==> config.mk <==
export PLATFORM = asap7
export DESIGN_NAME = ahb_arb2
export DESIGN_NICKNAME = d
export VERILOG_FILES = /design/src/rtl/ahb_arb2.sv
export SDC_FILE = /design/constraint.sdc
export NUM_CORES = 1
export LEC_CHECK = 0
export BUFFER_PORTS_ARGS = -buffer_cell BUFx2_ASAP7_75t_R
export CAP_MARGIN = 20
export CORE_AREA = 1 1 8.7 8.9
export CORNER = TC
export CTS_CLUSTER_SIZE = 16
export DETAILED_ROUTE_END_ITERATION = 10
export DIE_AREA = 0 0 9.7 9.9
export PLACE_DENSITY = 0.87
export REMOVE_ABC_BUFFERS = 1
export SLEW_MARGIN = 20
export SYNTH_ARGS = -nofsm -noshare
export SYNTH_HDL_FRONTEND = slang
export SYNTH_SLANG_ARGS = --single-unit
export TNS_END_PERCENT = 10
==> constraint.sdc <==
# times in ps, capacitances in fF
create_clock -name hclk -period 450 [get_ports hclk]
set_input_delay 22.5 -clock hclk [delete_from_list [all_inputs] [get_ports hclk]]
set_output_delay 22.5 -clock hclk [all_outputs]
set_load 3 [all_outputs]
==> src/rtl/ahb_arb2.sv <==
// Two-master AHB arbiter and address/data multiplexer.
// Grant is registered; address and write-data muxes follow the AHB pipeline.
module ahb_arb2 #(
    parameter int DEFAULT_MASTER = 0,
    parameter int RR_EN          = 1
) (
    input  logic        hclk,
    input  logic        rst_i,
    input  logic [31:0] m0_haddr,
    input  logic [1:0]  m0_htrans,
    input  logic        m0_hwrite,
    input  logic [2:0]  m0_hsize,
    input  logic [2:0]  m0_hburst,
    input  logic [31:0] m0_hwdata,
    input  logic        m0_hbusreq,
    input  logic [31:0] m1_haddr,
    input  logic [1:0]  m1_htrans,
    input  logic        m1_hwrite,
    input  logic [2:0]  m1_hsize,
    input  logic [2:0]  m1_hburst,
    input  logic [31:0] m1_hwdata,
    input  logic        m1_hbusreq,
    output logic        m0_hgrant,
    output logic        m1_hgrant,
    output logic [31:0] haddr,
    output logic [1:0]  htrans,
    output logic        hwrite,
    output logic [2:0]  hsize,
    output logic [2:0]  hburst,
    output logic [31:0] hwdata,
    output logic        hmaster,
    input  logic        hready
);

    typedef enum logic [1:0] {
        IDLE   = 2'b00,
        BUSY   = 2'b01,
        NONSEQ = 2'b10,
        SEQ    = 2'b11
    } htrans_e;

    localparam logic PARK = 1'(DEFAULT_MASTER);

    logic       grant;
    logic       grant_nxt;
    logic       hmaster_d;
    logic [3:0] beats_rem;
    logic [3:0] beats_nxt;
    logic       burst_start;
    logic       arb_point;

    // Address-phase signals come from the current bus owner.
    always_comb begin
        haddr  = hmaster ? m1_haddr  : m0_haddr;
        htrans = hmaster ? m1_htrans : m0_htrans;
        hwrite = hmaster ? m1_hwrite : m0_hwrite;
        hsize  = hmaster ? m1_hsize  : m0_hsize;
        hburst = hmaster ? m1_hburst : m0_hburst;
    end

    // Write data follows the owner of the previous address phase.
    always_comb begin
        hwdata = hmaster_d ? m1_hwdata : m0_hwdata;
    end

    assign m0_hgrant = ~grant;
    assign m1_hgrant = grant;

    // A NONSEQ of a fixed-length burst locks the bus for its whole length.
    assign burst_start = (htrans == NONSEQ) && (hburst[2:1] != 2'b00);
    assign arb_point   = hready && (beats_rem == 4'd0) && !burst_start;

    // Pick the next grant; only re-arbitrate at an arbitration point.
    always_comb begin
        grant_nxt = grant;
        if (arb_point) begin
            unique case ({m1_hbusreq, m0_hbusreq})
                2'b00: grant_nxt = PARK;
                2'b01: grant_nxt = 1'b0;
                2'b10: grant_nxt = 1'b1;
                2'b11: grant_nxt = (RR_EN != 0) ? ~grant : 1'b1;
            endcase
        end
    end

    // Track beats left in a fixed-length burst; NONSEQ always restarts it.
    always_comb begin
        beats_nxt = beats_rem;
        if (htrans == NONSEQ) begin
            unique case (hburst[2:1])
                2'b01:   beats_nxt = 4'd3;
                2'b10:   beats_nxt = 4'd7;
                2'b11:   beats_nxt = 4'd15;
                default: beats_nxt = 4'd0;
            endcase
        end else if (htrans == SEQ && beats_rem != 4'd0) begin
            beats_nxt = beats_rem - 4'd1;
        end
    end

    // Pipeline state advances only when the slave accepts the transfer.
    always_ff @(posedge hclk or posedge rst_i) begin
        if (rst_i) begin
            grant     <= PARK;
            hmaster   <= PARK;
            hmaster_d <= PARK;
            beats_rem <= 4'd0;
        end else if (hready) begin
            grant     <= grant_nxt;
            hmaster   <= grant;
            hmaster_d <= hmaster;
            beats_rem <= beats_nxt;
        end
    end

endmodule

==> impl_metrics.json, run 1 <==
{
  "first_global_vias": 2717,
  "fill_cells": 327,
  "fin_nets": 589,
  "row_count": 28,
  "combPwrFrac": 0.851,
  "gr-total-overflow": 0,
  "min_path_type": "in -> async",
  "place_inst": 488,
  "syn_area_sq_um": 20.6,
  "finClkSkew_ps": 2.02,
  "drive_above_1_share": 0.735,
  "drc": 0,
  "cts.clk_slew.worst_paths_ps": 15,
  "core_sq_um": 58.0,
  "crit_start": "hmaster$_DFFE_PP0P_",
  "die_h_um": 9.90,
  "dp.final_hpwl_um": 771,
  "port-buffer-count": 226,
  "layout_commonest_cell": "BUFx2",
  "fmax_mhz": 2880,
  "post-route-period-util": 0.772,
  "pwr-share-seq": 0.110,
  "final_cell_mix": "231 x BUFx2, 76 x AND2x2, 75 x AO21x1, 10 x INVx1",
  "synth_cells": 215,
  "p_int_uw": 208,
  "timing.final.ws_setup_ps": 102,
  "vdd_drop_max_v": 0.00184,
  "htree_levels": 1,
  "gp_congestion": 0.640,
  "final_util": 0.658,
  "switchingPower_uw": 190,
  "finalNonFillerCells": 493,
  "p_sw_frac": 0.478,
  "vias": 2857,
  "p_leak_uw": 0.0330,
  "placed_cell_area_sq_um": 37.8,
  "die_w_um": 9.70,
  "initial_utilization": 0.356,
  "slew-limit-headroom": 0.349,
  "cts_buffer_depth": 2,
  "drv_cap": 0,
  "viasPerCell": 5.80,
  "yosys_warnings": 1,
  "synth_seq_cells": 7,
  "die_area_sq_um": 96.0,
  "hold_violations": 0,
  "clock_power_share": 0.039,
  "required_ps": 428,
  "clk_latency_ps": 37,
  "numCtsBuffers": 3,
  "drt_first_pass_iters": 3,
  "yosysUniqueCellTypes": 20,
  "area_growth_syn_to_layout_pct": 85.0,
  "antennaDiodeCount": 0,
  "status": "complete, no violations",
  "worstSetupStartpointType": "flop",
  "path_class": "reg -> out",
  "synth-main-ff-cell": "DFFASRHQNx1",
  "drt-total-wl_um": 855,
  "worst_pin_slew_ps": 208,
  "rr_worst_depth": 5,
  "r2r_start": "hmaster$_DFFE_PP0P_",
  "pre_cts_ws_ps": 111,
  "ios": 227,
  "period_needed_ps": 348,
  "rsz0062_at_grt": "false",
  "stdcell_area_sq_um": 38.2,
  "endpoint_kind": "primary output",
  "antenna_left": 0,
  "timing_max_transition_violations_final": 0,
  "wire_per_inst_um": 1.73,
  "clock_sinks": 7,
  "grt_util_all_layers": 0.104,
  "cts_tree": "done",
  "root_buffer": "BUFx2",
  "cp_max_fo": 39,
  "power.density_nw_per_um2": 10400,
  "cts_post_setup_buffers_inserted": 0,
  "avgSynthCellArea_sq_um": 0.0960,
  "grt_pass1_wl_um": 1300,
  "finalSetupViolations": 0,
  "yosysSeqAreaShare": 0.129,
  "tns_ps": 0,
  "grt_max_degree": 40,
  "drt_iter0_drc": 41,
  "arrival_ps": 325,
  "async_reset_ff_frac": 1.00
}
final cells by class:
| cell class | count | area [sq um] | share of cell area |
|---|---|---|---|
| multi-input combinational | 178 | 16.0 | 0.419 |
| sequential | 7 | 2.65 | 0.0695 |
| clock buffer | 4 | 0.292 | 0.00764 |
| inverter | 11 | 0.496 | 0.0130 |
| timing repair buffer | 230 | 16.8 | 0.440 |
| tie | 7 | 0.306 | 0.00802 |
| tap | 56 | 1.63 | 0.0428 |
sequential cells by signal, summed over array words and instances, names as in the netlist:
signal / count
hmaster: 1
beats_rem: 4
hmaster_d: 1
m1_hgrant: 1
power groups by stage:
| stage | Clock, uW | Sequential, uW | Combinational (uW) |
|---|---|---|---|
| after global placement | 0 | 43.5 | 338 |
| final | 15.6 | 43.7 | 338 |
| after global routing | 16.3 | 45.0 | 353 |
| after detailed placement | 0 | 44.2 | 340 |
| after CTS | 15.6 | 43.7 | 341 |
| after floorplan | 0 | 51.5 | 218 |
per-layer routing:
| layer | up-vias | track usage | wire (um) |
|---|---|---|---|
| M1 | 1151 | - | - |
| M2 | 1336 | 0.208 | 287 |
| M3 | 303 | 0.169 | 317 |
| M4 | 67 | 0.0967 | 194 |
| M5 | 0 | 0.0435 | 56 |
| M6 | 0 | 0 | 0 |
| M7 | - | 0 | 0 |
synthesized netlist by cell type, types with 2 or more instances:
cell type    number  area (sq um)
NAND2x1           4         0.350
OA21x2            4         0.408
NOR2x1            2         0.175
OAI21x1           4         0.467
AND2x2           76          6.65
AND3x1            2         0.175
OR2x2             2         0.175
BUFx6f            2         0.292
DFFASRHQNx1       7          2.65
INVx1            10         0.437
AO21x1           75          6.56
AO22x1            2         0.262
OA211x2           3         0.350
BUFx2            16          1.17
cell families (layout without fill, tap and decap cells):
logic type,after synthesis,in the layout,share of synthesized area
compound gates,90,90,0.401
buf+inv,29,245,0.0947
flops,7,7,0.129
other cells,1,7,0.00212
simple gates,88,88,0.374
final timing paths:
kind	endpoint	slack, ps
max in group asynchronous	beats_rem[2]$_DFFE_PP0P_	422
worst min-delay path	hmaster_d$_DFFE_PP0P_	12
worst min register to register	beats_rem[2]$_DFFE_PP0P_	72
worst max-delay path	haddr[12]	102
min in group hclk	hmaster_d$_DFFE_PP0P_	20
worst max register to register	beats_rem[0]$_DFFE_PP0P_	106
what timing repair did:
action                    4_1_cts  5_1_grt
hold buffers                    1        0
hold endpoints to repair        7        0
resized for setup               0        0
metrics by stage:
step                hold slack [ps]  total power (uW)
finish                         12.2               398
global route                   12.9               414
CTS                            11.8               400
detailed placement             36.4               384
global placement               35.9               381
floorplan                      16.1               269
critical path, stage by stage, from the launching register on:
cell,delay (ps)
DFFASRHQNx1,124
INVx2,34
BUFx3,51
AO21x1,38
BUFx2,25
(Power assumes the default switching activity.)
==> run 2, diff against run 1 <==
Settings changed: ABC_AREA from default to 1, CORE_AREA 1 1 8.7 8.9 to 1 1 9.3 9.5, DIE_AREA 0 0 9.7 9.9 to 0 0 10.3 10.5, PLACE_DENSITY 0.87 to 0.82.
Clock period 450 ps to 320 ps, I/O delays scaled along.
==> impl_metrics.json, run 2 <==
{
  "crit_start": "hmaster$_DFFE_PP0P_",
  "rsz0062_at_grt": "false",
  "multi_input_area_sq_um": 18.8,
  "die_w_um": 10.3,
  "fmax_mhz": 3740,
  "cts_buffer_depth": 2,
  "drt_iter0_drc": 85,
  "drv_cap": 0,
  "slew-limit-headroom": 0.692,
  "post-route-period-util": 0.837,
  "htree_levels": 1,
  "synth_common_cells": "71 x AO21x1, 70 x AND2x2, 18 x NOR2x1",
  "fill_cells": 426,
  "async_reset_ff_frac": 1.00,
  "top_layer": "M5",
  "drt-m2-wl_um": 308,
  "synth_most_common_cell": "AO21x1",
  "viasPerCell": 5.70,
  "largest_register": "beats_rem",
  "r2r_slack_ps": 59,
  "finalNonFillerCells": 533,
  "place_inst": 528,
  "layout_commonest_cell": "BUFx2",
  "power.density_nw_per_um2": 14700,
  "synth_seq_cells": 7,
  "holdBufCountCts": 1,
  "drt-total-wl_um": 935,
  "initial_utilization": 0.345,
  "worstSetupStartpointType": "flop",
  "antennaDiodeCount": 0,
  "yosysSeqAreaShare": 0.111,
  "endpoint_kind": "primary output",
  "clock_sinks": 7,
  "first_global_vias": 3030,
  "vdd_drop_max_v": 0.00316,
  "cp_top_family": "buffers and inverters",
  "crit_slowest_cell": "DFFASRHQNx1",
  "gp_congestion": 0.598,
  "area_growth_syn_to_layout_pct": 75.1,
  "largest_register_ff_count": 4,
  "yosys_warnings": 1,
  "worst_pin_slew_ps": 98.4,
  "path_class": "reg -> out",
  "pre_cts_ws_ps": 58.5,
  "die_h_um": 10.5,
  "root_buffer": "BUFx2",
  "cts_post_setup_buffers_inserted": 0,
  "grt_pass1_wl_um": 1460,
  "core_sq_um": 69.2,
  "required_ps": 304,
  "final_cell_mix": "231 x BUFx2, 71 x AO21x1, 70 x AND2x2, 18 x NOR2x1",
  "syn_area_sq_um": 23.8,
  "hold_violations": 0,
  "drt_first_pass_iters": 3,
  "finalSetupViolations": 0,
  "synth-main-ff-cell": "DFFASRHQNx1",
  "timing_max_transition_violations_final": 0,
  "dp.final_hpwl_um": 834,
  "avgSynthCellArea_sq_um": 0.0969,
  "fin_nets": 623,
  "cpPeakStageDelay_ps": 75,
  "yosysUniqueCellTypes": 16,
  "wl_m3_um": 366,
  "port-buffer-count": 226,
  "cts_resized": 0,
  "synth_top_area_frac": 0.261,
  "synth_cells": 246,
  "die_area_sq_um": 108,
  "arrival_ps": 252,
  "row_count": 31,
  "stdcell_area_sq_um": 41.7,
  "gr-total-overflow": 0,
  "min_path_type": "in -> async",
  "grt_max_degree": 43,
  "status": "complete, no violations",
  "wire_per_inst_um": 1.75,
  "ff_latch_area_sq_um": 2.65,
  "synth_area_leaders": "AO21x1 26%, AND2x2 26%, DFFASRHQNx1 11%",
  "r2r_start": "hmaster$_DFFE_PP0P_",
  "cts_tree": "done",
  "finClkSkew_ps": 2.91,
  "crit_buf_inv": 3,
  "antenna_left": 0,
  "numCtsBuffers": 3,
  "drc": 0,
  "period_needed_ps": 268,
  "ios": 227,
  "vias": 3039,
  "p_leak_uw": 0.0330,
  "cts.clk_slew.worst_paths_ps": 17,
  "cp_max_fo": 39,
  "drive_above_1_share": 0.673,
  "grt_util_all_layers": 0.104,
  "clk_latency_ps": 39,
  "placed_cell_area_sq_um": 41.4,
  "cp_cell_sequence": "INVx3 > BUFx3 > AO21x1 > BUFx2",
  "dr_wl_m4_um": 207,
  "yosysTopAreaCell": "AO21x1",
  "timing.final.ws_setup_ps": 52.3
}
## run 2: changes by cell type after synthesis, moves of 4 or more
| cell | delta |
|---|---|
| INVx1 | +7 |
| NOR2x1 | +16 |
| OAI21x1 | +7 |
| NAND2x2 | +7 |
| AOI21x1 | +5 |
| AND2x2 | -6 |
| NAND2x1 | +13 |
| AO21x1 | -4 |
## run 2: power breakdown
group	internal [uW]	switching, uW	leakage, uW
registers	40.1	11.7	0.00116
logic	250	288	0.0316
clock network	12.6	10.7	0.000273
total	302	311	0.0330
## run 2: area by class of cell
class,instances,share of cell area
tap,62,0.0433
timing repair buffer,232,0.408
inverter,18,0.0196
clock buffer,4,0.00699
sequential,7,0.0636
tie,7,0.00733
multi-input combinational,203,0.451
## run 2: cell families after synthesis
| family | Yosys count | share of synthesized area |
|---|---|---|
| and+or+nand+nor | 112 | 0.428 |
| DFF | 7 | 0.111 |
| xor gates and xnor gates | 2 | 0.0135 |
| AOI/OAI and AO/OA | 89 | 0.348 |
| buffers and inverters | 35 | 0.0972 |
| other | 1 | 0.00183 |
## run 2: path summary, 6_finish.rpt
kind                                            end  cells after the start
setup / recovery                           haddr[0]                      4
hold / removal                m1_hgrant$_DFFE_PP0P_                      3
setup reg to reg              m1_hgrant$_DFFE_PP0P_                      8
hold reg to reg            beats_rem[3]$_DFFE_PP0P_                      3
max in group asynchronous       hmaster$_DFFE_PP0P_                      3
min in group hclk             hmaster_d$_DFFE_PP0P_                      2
## run 2: worst min-delay path, cell delays in order
cell   delay [ps]
BUFx2          15
BUFx2          17
INVx1          30
## run 2: routing by layer
metal | up-vias | track usage
M1 | 1233 | -
M2 | 1447 | 0.207
M3 | 286 | 0.180
M4 | 73 | 0.0944
M5 | 0 | 0.0300
M6 | 0 | 0
M7 | - | 0
## run 2: metrics by stage
| stage | setup TNS (ps) | hold slack (ps) | util | total power, uW |
|---|---|---|---|---|
| 2_1_floorplan | -2435 | 9.58 | - | 429 |
| 3_3_place_gp | 0 | 31.5 | 0.598 | 589 |
| 3_5_place_dp | 0 | 32.6 | 0.598 | 593 |
| 4_1_cts | 0 | 4.88 | 0.604 | 616 |
| 5_1_grt | 0 | 6.21 | 0.604 | 639 |
| 6_report | 0 | 5.35 | 0.604 | 613 |
==> run 3, diff against run 2 <==
Settings changed: ABC_AREA 1 to 0, CORE_AREA 1 1 9.3 9.5 to 1 1 9.1 9.3, DIE_AREA 0 0 10.3 10.5 to 0 0 10.1 10.3, PLACE_DENSITY 0.82 to 0.8.
Clock period 320 ps to 250 ps, I/O delays scaled along.
==> impl_metrics.json, run 3 (synthesis results as in run 1) <==
{
  "worstSetupStartpointType": "flop",
  "largest_register_ff_count": 4,
  "violations": "negative setup slack",
  "placed_cell_area_sq_um": 38.5,
  "cpPeakStageDelay_ps": 71,
  "hold_depth": 3,
  "required_ps": 272,
  "grt_pass1_wl_um": 1330,
  "cp_max_fo": 6,
  "grt_util_all_layers": 0.0967,
  "vias": 2853,
  "path_class": "reg -> reg",
  "tns_ps": -3.62,
  "cp_top_family": "compound AO/OA/AOI/OAI gates",
  "ios": 227,
  "timing.rr.end": "beats_rem[2]$_DFFE_PP0P_",
  "die_w_um": 10.1,
  "dp.final_hpwl_um": 782,
  "arrival_ps": 274,
  "die_h_um": 10.3,
  "drt_first_pass_iters": 4,
  "root_buffer": "BUFx2",
  "viasPerCell": 5.61,
  "first_global_vias": 2888,
  "hold_violations": 0,
  "cts_tree": "done",
  "timing.final.ws_setup_ps": -1.99,
  "worst_pin_slew_ps": 75.0,
  "largest_register": "beats_rem",
  "crit_slowest_cell": "DFFASRHQNx1",
  "timing_max_transition_violations_final": 0,
  "holdPathEnd": "hmaster$_DFFE_PP0P_",
  "slew-limit-headroom": 0.766,
  "hold_start": "hready",
  "fin_nets": 601,
  "drc": 0,
  "place_inst": 498,
  "post-route-period-util": 1.01,
  "core_sq_um": 65.2,
  "rr_worst_depth": 7,
  "crit_buf_inv": 2,
  "finalNonFillerCells": 509,
  "use_m4": 0.0936,
  "drive_above_1_share": 0.744,
  "final_util": 0.621,
  "wire_per_inst_um": 1.73,
  "r2r_slack_ps": -2,
  "stdcell_area_sq_um": 40.5,
  "use_m2": 0.192,
  "fill_cells": 374,
  "antennaDiodeCount": 0,
  "gr-total-overflow": 0,
  "endpoint_kind": "flop",
  "cts_buffer_depth": 2,
  "die_area_sq_um": 104,
  "grt_max_degree": 40,
  "fmax_mhz": 3970,
  "initial_utilization": 0.317,
  "final_cell_mix": "211 x BUFx2, 75 x AND2x2, 75 x AO21x1, 27 x BUFx3, 10 x INVx1",
  "drt_iter0_drc": 95,
  "port-buffer-count": 226,
  "area_growth_syn_to_layout_pct": 96.1,
  "finClkSkew_ps": 2.04,
  "vdd_drop_max_v": 0.00395,
  "gp_congestion": 0.606,
  "clk_latency_ps": 38,
  "numCtsBuffers": 3,
  "min_path_type": "in -> reg",
  "path_common_cell": "BUFx6f",
  "crit_start": "hmaster$_DFFE_PP0P_",
  "p_leak_uw": 0.0365,
  "cts.clk_slew.worst_paths_ps": 17,
  "whs_ps": 8.06,
  "r2r_start": "hmaster$_DFFE_PP0P_",
  "cp_cell_sequence": "BUFx6f > AND2x4 > AO21x1 > OA211x2 > BUFx6f > OAI21x1 > AO22x1",
  "drt-total-wl_um": 883,
  "status": "finished with violations",
  "power.density_nw_per_um2": 19800,
  "clock_sinks": 7,
  "rsz0062_at_grt": "true",
  "finalSetupViolations": 3,
  "antenna_left": 0,
  "row_count": 30,
  "period_needed_ps": 252,
  "grt.busiest_layer": "M2",
  "drv_cap": 0,
  "htree_levels": 1,
  "layout_commonest_cell": "BUFx2",
  "use_m3": 0.159
}
run 3: changes by cell type in the layout (fill, tap and decap cells not counted), sizes merged, moves of 3 or more:
cell   change
NAND2     -20
NOR2      -16
OA21       +3
OA211      +3
BUF       +10
AO21       +5
AOI21      -5
INV        -7
AND2       +6
OAI21      -7
run 3: stage by stage:
| stage | total power (uW) | setup slack, ps |
|---|---|---|
| after floorplan | 485 | -204 |
| after global placement | 702 | 0.287 |
| after detailed placement | 707 | -7.16 |
| after CTS | 779 | -1.46 |
| after global routing | 831 | -8.27 |
| final | 799 | -1.99 |
run 3: what timing repair did:
action                                  in CTS  in global routing
endpoints found under the setup margin      43                 51
hold endpoints to repair                     7                  0
setup buffers                                3                  1
hold buffers                                 2                  0
gates resized for setup                     11                 24
cloned                                       0                  1
pin swaps                                    1                  3
run 3: layout make-up:
class / instances / area, sq um / share of cell area
tie cells: 7 / 0.306 / 0.00757
clock buffers: 4 / 0.423 / 0.0105
inverters: 11 / 0.510 / 0.0126
flip-flops and latches: 7 / 2.65 / 0.0656
repair buffers: 242 / 18.7 / 0.463
well taps: 60 / 1.75 / 0.0432
multi-input cells: 178 / 16.1 / 0.398
run 3: how the worst max path moves through the flow:
stage               depth (start not counted)                        to
finish                                      7  beats_rem[2]$_DFFE_PP0P_
global route                                7  beats_rem[2]$_DFFE_PP0P_
CTS                                         7  beats_rem[1]$_DFFE_PP0P_
detailed placement                          6  beats_rem[1]$_DFFE_PP0P_
global placement                            5  beats_rem[0]$_DFFE_PP0P_
floorplan                                   5  beats_rem[0]$_DFFE_PP0P_
run 3: per-layer routing:
| layer | part of all wire | wire length (um) | vias to the layer above |
|---|---|---|---|
| M6 | 0 | 0 | 0 |
| M5 | 0.062 | 55 | 0 |
| M1 | - | - | 1175 |
| M3 | 0.38 | 339 | 294 |
| M2 | 0.30 | 265 | 1318 |
| M7 | 0 | 0 | - |
| M4 | 0.25 | 223 | 66 |
run 3: worst min-delay path, delay by kind of cell:
kind                   cells  cell delay (ps)
buffers and inverters      1               22
AO/OA/AOI/OAI              1               16
AND/OR/NAND/NOR            1               10
run 3: power breakdown:
part / leakage [uW] / switching (uW) / internal [uW] / total (uW)
registers: 0.00124 / 13.1 / 53.7 / 66.8
clock network: 0.000512 / 14.1 / 28.9 / 43.0
logic: 0.0348 / 333 / 357 / 690
total: 0.0365 / 360 / 439 / 799
